**config.mk**
```make
export PLATFORM = ihp-sg13g2
export DESIGN_NAME = add32_arbiter
export DESIGN_NICKNAME = d
export VERILOG_FILES = /design/src/rtl/add32_arb_pkg.sv /design/src/rtl/add32_arbiter_add32.sv /design/src/rtl/add32_arbiter.sv
export SDC_FILE = /design/constraint.sdc
export NUM_CORES = 1
export LEC_CHECK = 0
export BUFFER_PORTS_ARGS = -buffer_cell sg13g2_buf_1
export CORE_ASPECT_RATIO = 0.9
export CORE_UTILIZATION = 30
export DETAILED_ROUTE_END_ITERATION = 10
export SKIP_CTS_REPAIR_TIMING = 1
export SKIP_LAST_GASP = 1
export SLEW_MARGIN = 5
export SYNTH_ARGS = -nofsm -noshare
export SYNTH_HDL_FRONTEND = slang
export SYNTH_SLANG_ARGS = --single-unit
```
**constraint.sdc**
```tcl
create_clock -name clk -period 2.8 [get_ports clk]
set_input_delay 0.28 -clock clk [delete_from_list [all_inputs] [get_ports clk]]
set_output_delay 0.28 -clock clk [all_outputs]
set_load 0.01 [all_outputs]
```
**src/rtl/add32_arb_pkg.sv**
```systemverilog
// Shared types and constants for the two-requester adder arbiter.
package add32_arb_pkg;

    localparam int N_REQ  = 2;
    localparam int DATA_W = 32;

    typedef enum logic {
        EMPTY = 1'b0,
        FULL  = 1'b1
    } state_t;

endpackage

```
**src/rtl/add32_arbiter_add32.sv**
```systemverilog
// Plain 32-bit ripple-carry adder; purely combinational, shared by both requesters.
module add32
    import add32_arb_pkg::*;
(
    input  logic [DATA_W-1:0] a,
    input  logic [DATA_W-1:0] b,
    input  logic              cin,
    output logic [DATA_W-1:0] sum,
    output logic              cout
);

    // Carry ripples bit by bit from cin to cout.
    always_comb begin
        logic c;
        c   = cin;
        sum = '0;
        for (int i = 0; i < DATA_W; i++) begin
            sum[i] = a[i] ^ b[i] ^ c;
            c      = (a[i] & b[i]) | (c & (a[i] ^ b[i]));
        end
        cout = c;
    end

endmodule

```
**src/rtl/add32_arbiter.sv**
```systemverilog
// Two requesters share one adder; a single result register with valid/ready
// on the response side. RR_EN=1 alternates under contention, RR_EN=0 favours req0.
//
// state | meaning
// EMPTY | result register holds nothing, resp_valid low
// FULL  | result register holds an unconsumed result, resp_valid high
module add32_arbiter
    import add32_arb_pkg::*;
#(
    parameter int RR_EN = 1
) (
    input  logic              clk,
    input  logic              reset,
    input  logic              req0_valid,
    output logic              req0_ready,
    input  logic [DATA_W-1:0] req0_a,
    input  logic [DATA_W-1:0] req0_b,
    input  logic              req0_cin,
    input  logic              req1_valid,
    output logic              req1_ready,
    input  logic [DATA_W-1:0] req1_a,
    input  logic [DATA_W-1:0] req1_b,
    input  logic              req1_cin,
    output logic              resp_valid,
    input  logic              resp_ready,
    output logic [DATA_W-1:0] resp_sum,
    output logic              resp_cout,
    output logic              resp_id
);

    state_t             state;
    logic               last_grant;
    logic [N_REQ-1:0]   valids;
    logic               grant;
    logic               accept;
    logic               fire;
    logic [DATA_W-1:0]  mux_a;
    logic [DATA_W-1:0]  mux_b;
    logic               mux_cin;
    logic [DATA_W-1:0]  add_sum;
    logic               add_cout;

    assign valids = {req1_valid, req0_valid};

    // Pick the winner from the valids only; operands never influence the grant.
    always_comb begin
        grant = 1'b0;
        if (&valids) begin
            grant = (RR_EN != 0) ? ~last_grant : 1'b0;
        end else if (valids[1]) begin
            grant = 1'b1;
        end
    end

    // Register can take a new result when empty or when its content leaves this cycle.
    // Reset gates the readys so nothing is offered while the block is held.
    always_comb begin
        accept     = !reset && ((state == EMPTY) || resp_ready);
        req0_ready = accept && valids[0] && !grant;
        req1_ready = accept && valids[1] && grant;
        fire       = req0_ready || req1_ready;
    end

    // Operand mux steered by the grant.
    always_comb begin
        mux_a   = grant ? req1_a   : req0_a;
        mux_b   = grant ? req1_b   : req0_b;
        mux_cin = grant ? req1_cin : req0_cin;
    end

    add32 u_add32 (
        .a    (mux_a),
        .b    (mux_b),
        .cin  (mux_cin),
        .sum  (add_sum),
        .cout (add_cout)
    );

    // State, arbitration history and result register.
    // last_grant resets to 1 so requester 0 wins the first contended grant.
    always_ff @(posedge clk or posedge reset) begin
        if (reset) begin
            state      <= EMPTY;
            last_grant <= 1'b1;
            resp_sum   <= '0;
            resp_cout  <= 1'b0;
            resp_id    <= 1'b0;
        end else if (fire) begin
            state      <= FULL;
            last_grant <= grant;
            resp_sum   <= add_sum;
            resp_cout  <= add_cout;
            resp_id    <= grant;
        end else if ((state == FULL) && resp_ready) begin
            state <= EMPTY;
        end
    end

    assign resp_valid = (state == FULL);

endmodule

```
## Word level (Yosys, flattened, before mapping)

Cells that the tools add are included.

- Reduce and logical (&&, ||, !) cells: 12
- Bitwise operators: 162
- Mux-type cells: 7

Operators by type and width:

| cell | count |
|---|---|
| 1-bit bitwise AND | 64 |
| 32-bit 2-to-1 mux | 2 |
| 1-bit XOR | 64 |
| 1-bit bitwise OR | 32 |
| 1-bit logical AND | 6 |
| 1-bit 2-to-1 mux | 5 |
| 1-bit zero test | 2 |
| 1-bit logical OR | 2 |
| 1-bit inverter | 2 |
| 2-bit AND reduction | 1 |
| 2-bit nonzero test | 1 |

- Bits in registers: 36
- Bits of input ports: 135
- Word-level logic and storage cells: 186

## Logic depth before layout (Yosys ltp)

Gate-level depths: netlist of the first run.

- Depth in word-level cells: 68
- Mapped depth: 15
- Depth with buffers taken out: 12

## Modules after synthesis

A second synthesis of the first run with hierarchy kept.

- Cells, all modules: 447
- Area total of the unflattened synthesis: 6847.4 um2

By module, submodules not included:

| module | area each (um2) | cells each | times used | seq. area each (um2) |
|---|---|---|---|---|
| add32_arbiter | 3864.7 | 160 | 1 | 1763.6 |
| add32 | 2982.8 | 287 | 1 | 0.0 |

## Worst setup path after synthesis of the first run

OpenSTA, ideal clock, no wires.

- Path type: input-to-reg
- Start point: input port req0_valid
- End point: register resp_sum[30]
- Path buffers: 2
- Library setup time: 138 ps
- Arrival: 1930 ps
- Required time: 2662 ps
- Path slack: 732 ps
- Stages on the path: 14
- Path through: nor2b_1 buf_4 nor2_2 buf_8 o21ai_1 a221oi_1 nor2b_1 nor4_1 a21oi_2 o21ai_1 o21ai_1 a221oi_1 o21ai_1 a221oi_1

- Longest elaborated chain between the ends: 65

Ends and longest elaborated chain:

| what | RTL line | text |
|---|---|---|
| start: declaration | add32_arbiter.sv:14 | `input logic req0_valid,` |
| 2-bit AND reduction | add32_arbiter.sv:48 | `if (&valids) begin` |
| 1-bit 2-to-1 mux | add32_arbiter.sv:48 |  |
| 32-bit 2-to-1 mux, on equally long branches | add32_arbiter.sv:66, add32_arbiter.sv:67 |  |
| 1-bit XOR | add32_arbiter_add32.sv:19 | `c = (a[i] & b[i]) \| (c & (a[i] ^ b[i]));` |
| 1-bit bitwise AND | add32_arbiter_add32.sv:19 |  |
| 1-bit bitwise OR | add32_arbiter_add32.sv:19 |  |
| 1-bit bitwise AND | add32_arbiter_add32.sv:19 |  |
| 1-bit bitwise OR | add32_arbiter_add32.sv:19 |  |
| (+49 left out) | - |  |
| 1-bit bitwise OR | add32_arbiter_add32.sv:19 |  |
| 1-bit bitwise AND | add32_arbiter_add32.sv:19 |  |
| 1-bit bitwise OR | add32_arbiter_add32.sv:19 |  |
| 1-bit bitwise AND | add32_arbiter_add32.sv:19 |  |
| 1-bit bitwise OR | add32_arbiter_add32.sv:19 |  |
| 1-bit bitwise AND | add32_arbiter_add32.sv:19 |  |
| 1-bit bitwise OR | add32_arbiter_add32.sv:19 |  |
| 1-bit XOR | add32_arbiter_add32.sv:18 | `sum[i] = a[i] ^ b[i] ^ c;` |
| end signal: assignment | add32_arbiter.sv:91 | `resp_sum <= add_sum;` |
| end: declaration | add32_arbiter.sv:26 | `output logic [DATA_W-1:0] resp_sum,` |

Parallel ways exist; a longest one is shown, timed or not.
A chain may end at the register's enable or synchronous reset.

## Final worst setup path of the first run

- Start point: register last_grant
- End point: register resp_sum[31]

- Longest elaborated chain between the ends: 67

Ends and longest elaborated chain:

| what | RTL line | text |
|---|---|---|
| start: declaration | add32_arbiter.sv:32 | `logic last_grant;` |
| start signal: assignment | add32_arbiter.sv:90 | `last_grant <= grant;` |
| 1-bit inverter * | add32_arbiter.sv:49 | `grant = (RR_EN != 0) ? ~last_grant : 1'b0;` |
| 1-bit 2-to-1 mux * | add32_arbiter.sv:48 |  |
| 32-bit 2-to-1 mux, on equally long branches | add32_arbiter.sv:66, add32_arbiter.sv:67 |  |
| 1-bit XOR | add32_arbiter_add32.sv:19 |  |
| 1-bit bitwise AND | add32_arbiter_add32.sv:19 |  |
| 1-bit bitwise OR | add32_arbiter_add32.sv:19 |  |
| 1-bit bitwise AND | add32_arbiter_add32.sv:19 |  |
| 1-bit bitwise OR | add32_arbiter_add32.sv:19 |  |
| (+51 left out) | - |  |
| 1-bit bitwise OR | add32_arbiter_add32.sv:19 |  |
| 1-bit bitwise AND | add32_arbiter_add32.sv:19 |  |
| 1-bit bitwise OR | add32_arbiter_add32.sv:19 |  |
| 1-bit bitwise AND | add32_arbiter_add32.sv:19 |  |
| 1-bit bitwise OR | add32_arbiter_add32.sv:19 |  |
| 1-bit bitwise AND | add32_arbiter_add32.sv:19 |  |
| 1-bit bitwise OR | add32_arbiter_add32.sv:19 |  |
| 1-bit XOR | add32_arbiter_add32.sv:18 |  |

Mark *: on every way between the ends. The rest lies on a longest branch, timed or not.

==> results of run 1 <==
-- area by class of cell --
| class | count | area [µm²] | share of cell area, % |
|---|---|---|---|
| clock inverters | 4 | 21.77 | 0.2301 |
| inverters | 18 | 97.98 | 1.035 |
| repair buffers | 217 | 1608 | 16.99 |
| clock buffers | 9 | 212.3 | 2.244 |
| multi-input cells | 562 | 5759 | 60.86 |
| flip-flops and latches | 36 | 1764 | 18.64 |
-- worst max-delay path, stage by stage (launching register included) --
cell,delay (ns)
dfrbpq_1,0.22
nand2b_1,0.13
buf_8,0.10
buf_2,0.11
nand4_1,0.16
a221oi_1,0.28
nor3_1,0.09
nor4_1,0.26
nor4_1,0.16
a21oi_2,0.12
o21ai_1,0.16
o21ai_1,0.19
nand4_1,0.17
a22oi_1,0.12
o21ai_1,0.07
-- registers in the layout, indices dropped and copies added (netlist names) --
signal,cells
resp_cout,1
resp_id,1
resp_valid,1
resp_sum,32
last_grant,1
-- through the flow --
stage          hold slack, ns  std cells  util [%]  setup WS, ns
5_1_grt                0.2945        846     36.52        0.1181
6_report               0.2761        846     36.52        0.3406
2_1_floorplan          0.2796        653         -        0.7323
4_1_cts                0.2834        846     36.52        0.3647
3_5_place_dp           0.2755        833     35.62        0.2303
3_3_place_gp           0.2721        833     35.62        0.2436
-- kinds of logic (layout without fill, tap and decap cells) --
logic type | Yosys count | in the layout | synth area share [%]
AO/OA/AOI/OAI | 196 | 196 | 24.64
XOR/XNOR | 91 | 91 | 16.55
AND/OR/NAND/NOR | 261 | 261 | 27.78
multiplexers | 14 | 14 | 3.183
flip-flops | 36 | 36 | 22.10
buffers and inverters | 55 | 248 | 5.752
-- final timing paths --
kind | endpoint
min in group asynchronous | resp_id
worst max register to register | resp_sum[31]
worst min register to register | resp_sum[1]
worst max-delay path | resp_sum[31]
worst min-delay path | resp_sum[1]
max in group asynchronous | resp_sum[8]
-- placed cells by master, fill, tap and decap left out, drive strengths merged, types with 7 or more instances in the layout --
cell type  count
inv           22
o21ai         90
xor2          34
and2          21
nor3          20
buf          226
nor2b          8
a21o          19
nand2b        12
and3           7
a221oi        16
xnor2         57
nand4         15
dfrbpq        36
nor2          59
nand3         20
a21oi         56
mux2          14
nand2         80
a22oi         15
-- power breakdown --
group	total (µW)	switching, µW	internal [µW]
registers	976	54.7	921
clock network	404	163	240
logic	848	493	354
-- layer usage --
metal	part of all wire, %	up-vias	routed length, µm
Metal1	-	2693	-
Metal2	47	2293	10870
Metal3	51	109	11810
Metal4	2.6	2	605
Metal5	0.0086	-	2
==> flow_summary.yaml, run 1 <==
grt:
  grt_util_all_layers_pct: 7.797
  grt.busiest_layer: "Metal2"
  grt_residual_overflow: 0
  gr_layer_usage_metal3_pct: 14.32
  antenna_violations_before_repair: 0
  grtUsagemetal2_pct: 16.91
  grt_use_metal4_pct: 0.1119
  grt_pass1_wl_mm: 34.32
  vias_in_the_first_global_route: 5146
  grt_max_degree: 9
timing:
  finalSetupTns_ns: 0
  grt_setup_unrepaired: "no"
  setup-violations-final: 0
  drv_fanout: 0
  final_hold_viol_count: 0
  min_period_over_period_pct: 87.84
  fin_crit_ns: 2.459
  worst-slew-pin-transition_ns: 0.3595
  max_freq_mhz: 406.6
  clock-skew-final_ns: 0.004359
  drv_slew: 0
  timing.slew.headroom_pct: 85.66
placement:
  placed_standard_cell_area_um2: 9228
  routabilityCongestion: 0.5668
  port_buffers: 171
  place.detailed.hpwl_mm: 20.31
detailed_routing:
  drt_drc_violations_left: 0
  drt-vias-per-instance: 6.025
  detail-route-antenna-nets: 0
  number_of_optimization_iterations_in_the_first_detailed_route_pass: 4
  totalWireLength_mm: 23.29
  vias: 5097
  drt_iter0_markers: 297
  avgRoutedWirePerCell_um: 27.52
floorplan:
  floorplan.initialDensity_pct: 30.81
  tapcell.inserted: 0
  num_io_pins: 172
  die_w_um: 206.9
  die_h_um: 189.7
  fp.dieArea_um2: 39260
  core.rowCount: 40
  coreArea_um2: 25910
logic_synthesis:
  netlist_instances: 653
  netlist_top_cells_area: "dfrbpq_1 (22%), xnor2_1 (10%), o21ai_1 (10%)"
  synth_largest_type_area_fraction_pct: 22.10
  synth_area_per_cell_um2: 12.22
  flip_flop_cell_with_the_highest_count_after_synthesis: "dfrbpq_1"
  synth_most_common_cell: "o21ai_1"
  most_used_standard_cells_in_the_synthesized_netlist: "o21ai_1 (90), nand2_1 (79), nor2_1 (58), xnor2_1 (57), a21oi_1 (55)"
  synthesis.area_um2: 7982
  synth.yosys.seq_area_share_pct: 22.10
  netlist-cell-type-count: 31
  ys_ff_latch: 36
  yosysWarningCount: 1
  postSynthNetCount: 788
  netlist.top_cell.by_area: "dfrbpq_1"
critical_path:
  worst_setup_path_startpoint: "last_grant"
  cp-start-kind: "flop"
  crit-reg2reg-launch: "last_grant"
  worst_r2r_path_depth: 14
  r2r_setup_slack_ns: 0.34
  worst-endpoint-required_ns: 2.86
  crit_path_end_kind: "flop"
  path_class: "reg -> reg"
  worstPathMaxFanout: 8
  crit_arrival_ns: 2.52
run_status:
  run_status: "complete, no violations"
clock_network:
  clk-insertion-delay-late_ns: 0.18
  cts_buffers: 9
  tritoncts: "done"
  path_clk_slew_ns: 0.03
  clock-root-buffer: "buf_8"
  htree_num_levels: 3
  clock_sink_count: 36
  ctsLongestPathBuffers: 2
pwr:
  power.leakage_uw: 1.054
  peakVddDrop_mv: 6.198
  power_uw: 2228
  p_per_area_nw_per_um2: 235.5
final_layout:
  diodes: 0
  nFillCells: 1778
  synthesis_to_finish_area_growth_pct: 18.55
  final_area_um2: 9462
  layout-drive-gt1-share_pct: 2.246
  nets: 979
min_path:
  worst_hold_startpoint: "resp_sum[1]"
  timing.hold.worst.class: "reg -> reg"
  holdPathStages: 2
flow_run:
  max_cap_viols: 0
Note: power is estimated with default switching activity, not from simulation.
==> run 2: changes to the inputs <==
PLACE_DENSITY = 0.6   (was not set)
==> run 2 against run 1 <==
Maximum frequency is 6.4% lower. Non-clock buffer count down 1. Core utilization barely moved. Highest routed layer is now Metal4. Final area is 0.11% higher. Worst hold slack better by 0.0019 ns.
==> flow_summary.yaml, run 2 (synthesis gave the netlist of run 1 again) <==
critical_path:
  crit_path_end_kind: "flop"
  crit_arrival_ns: 2.68
  cpMostUsedCell: "o21ai_1"
  critical_path.cell_chain: "nand2b_1 -> buf_1 -> buf_1 -> nand4_1 -> a221oi_1 -> buf_2 -> nor3_1 -> nor4_1 -> nor4_2 -> a21oi_2 -> o21ai_1 -> o21ai_1 -> nand4_1 -> a22oi_1 -> o21ai_1"
  crit_path_max_incr_delay_ns: 0.30
  worst-path-buf-inv: 3
  cp-start-kind: "flop"
  worst-endpoint-required_ns: 2.85
  path_class: "reg -> reg"
  r2r_setup_slack_ns: 0.17
  crit_path_top_delay_cell: "nor4_1"
  worstPathMaxFanout: 7
  critPathTopFamily: "simple AND/OR/NAND/NOR gates"
detailed_routing:
  detail-route-antenna-nets: 0
  routed-wl-metal3_mm: 11.63
  avgRoutedWirePerCell_um: 27.50
  number_of_optimization_iterations_in_the_first_detailed_route_pass: 4
  drt-vias-per-instance: 6.007
  metal4_length_um: 851
  vias: 5076
  drt_drc_violations_left: 0
  wirelength_metal2_mm: 10.76
  drt_iter0_markers: 251
  totalWireLength_mm: 23.24
final_layout:
  synthesis_to_finish_area_growth_pct: 18.69
  diodes: 0
  nets: 978
  nFillCells: 1797
  mostFrequentLayoutCells: "buf_1 (211), o21ai_1 (90), nand2_1 (79)"
  layout-drive-gt1-share_pct: 2.249
  final_area_um2: 9473
  top_register: "resp_sum"
  final_cell_count_no_fill: 845
  most_frequent_standard_cell_in_the_layout_excluding_fill_and_tap_cells: "buf_1"
  largest_register_ffs: 32
clock_network:
  clock-root-buffer: "buf_8"
  ctsLongestPathBuffers: 2
  tritoncts: "done"
  path_clk_slew_ns: 0.03
  clk-insertion-delay-late_ns: 0.17
  htree_num_levels: 3
  cts_buffers: 9
  clock_sink_count: 36
floorplan:
  fp.dieArea_um2: 39260
  floorplan.initialDensity_pct: 30.81
  die_h_um: 189.7
  tapcell.inserted: 0
  num_io_pins: 172
  coreArea_um2: 25910
  core.rowCount: 40
  die_w_um: 206.9
pwr:
  p_per_area_nw_per_um2: 235.1
  peakVddDrop_mv: 9.511
  power_uw: 2227
  power.leakage_uw: 1.048
run_status:
  run_status: "complete, no violations"
timing:
  timing.slew.headroom_pct: 87.60
  min_period_over_period_pct: 93.83
  hold_slack_ns: 0.2780
  setup-violations-final: 0
  worst-slew-pin-transition_ns: 0.3108
  clock-skew-final_ns: 0.003817
  drv_slew: 0
  final_hold_viol_count: 0
  fin_crit_ns: 2.627
  drv_fanout: 0
  max_freq_mhz: 380.6
grt:
  vias_in_the_first_global_route: 5232
  grt_max_degree: 9
  grt_util_all_layers_pct: 7.745
  grt_residual_overflow: 0
  grt_pass1_wl_mm: 33.97
  antenna_violations_before_repair: 0
placement:
  place.detailed.hpwl_mm: 20.10
  placed_standard_cell_area_um2: 9208
  port_buffers: 171
  post-place-cells: 831
  routabilityCongestion: 0.5845
flow_run:
  max_cap_viols: 0
min_path:
  timing.hold.worst.class: "reg -> reg"
## run 2: final timing paths
path,from,end,depth (start not counted)
min in group asynchronous,reset,resp_cout,3
worst min-delay path,resp_sum[19],resp_sum[19],2
max in group asynchronous,reset,resp_sum[18],5
worst min register to register,resp_sum[19],resp_sum[19],2
worst max-delay path,last_grant,resp_sum[31],15
worst max register to register,last_grant,resp_sum[31],15
## run 2: power breakdown
part,total (µW),switching (µW),internal [µW]
Combinational,843,490,353
Clock,410,168,241
Sequential,974,52.5,921
Total,2230,711,1510
## run 2: final cells by class
class,instances,area [µm²],share of cell area [%]
timing repair buffer,216,1597,16.85
clock buffer,9,212.3,2.241
inverter,18,97.98,1.034
multi-input combinational,562,5781,61.02
sequential,36,1764,18.62
clock inverter,4,21.77,0.2298
## run 2: worst min-delay path, cell delays in order (launching register included)
cell and delay, ns:
dfrbpq_1 0.17, nand2_1 0.03, o21ai_1 0.04
## run 2: through the flow
| stage | worst slack, ns | util [%] | TNS [ns] |
|---|---|---|---|
| 3_3_place_gp | 0.1320 | 35.54 | 0 |
| 6_report | 0.1727 | 36.56 | 0 |
| 5_1_grt | -0.02530 | 36.56 | -0.02530 |
| 2_1_floorplan | 0.7323 | - | 0 |
| 3_5_place_dp | 0.1103 | 35.54 | 0 |
| 4_1_cts | 0.2382 | 36.44 | 0 |
## run 2: metal layers
layer	GRT usage [%]	up-vias	part of all wire (%)
Metal1	-	2688	-
Metal2	16.67	2292	46
Metal3	14.18	96	50
Metal4	0.2911	0	3.7
Metal5	0	-	0
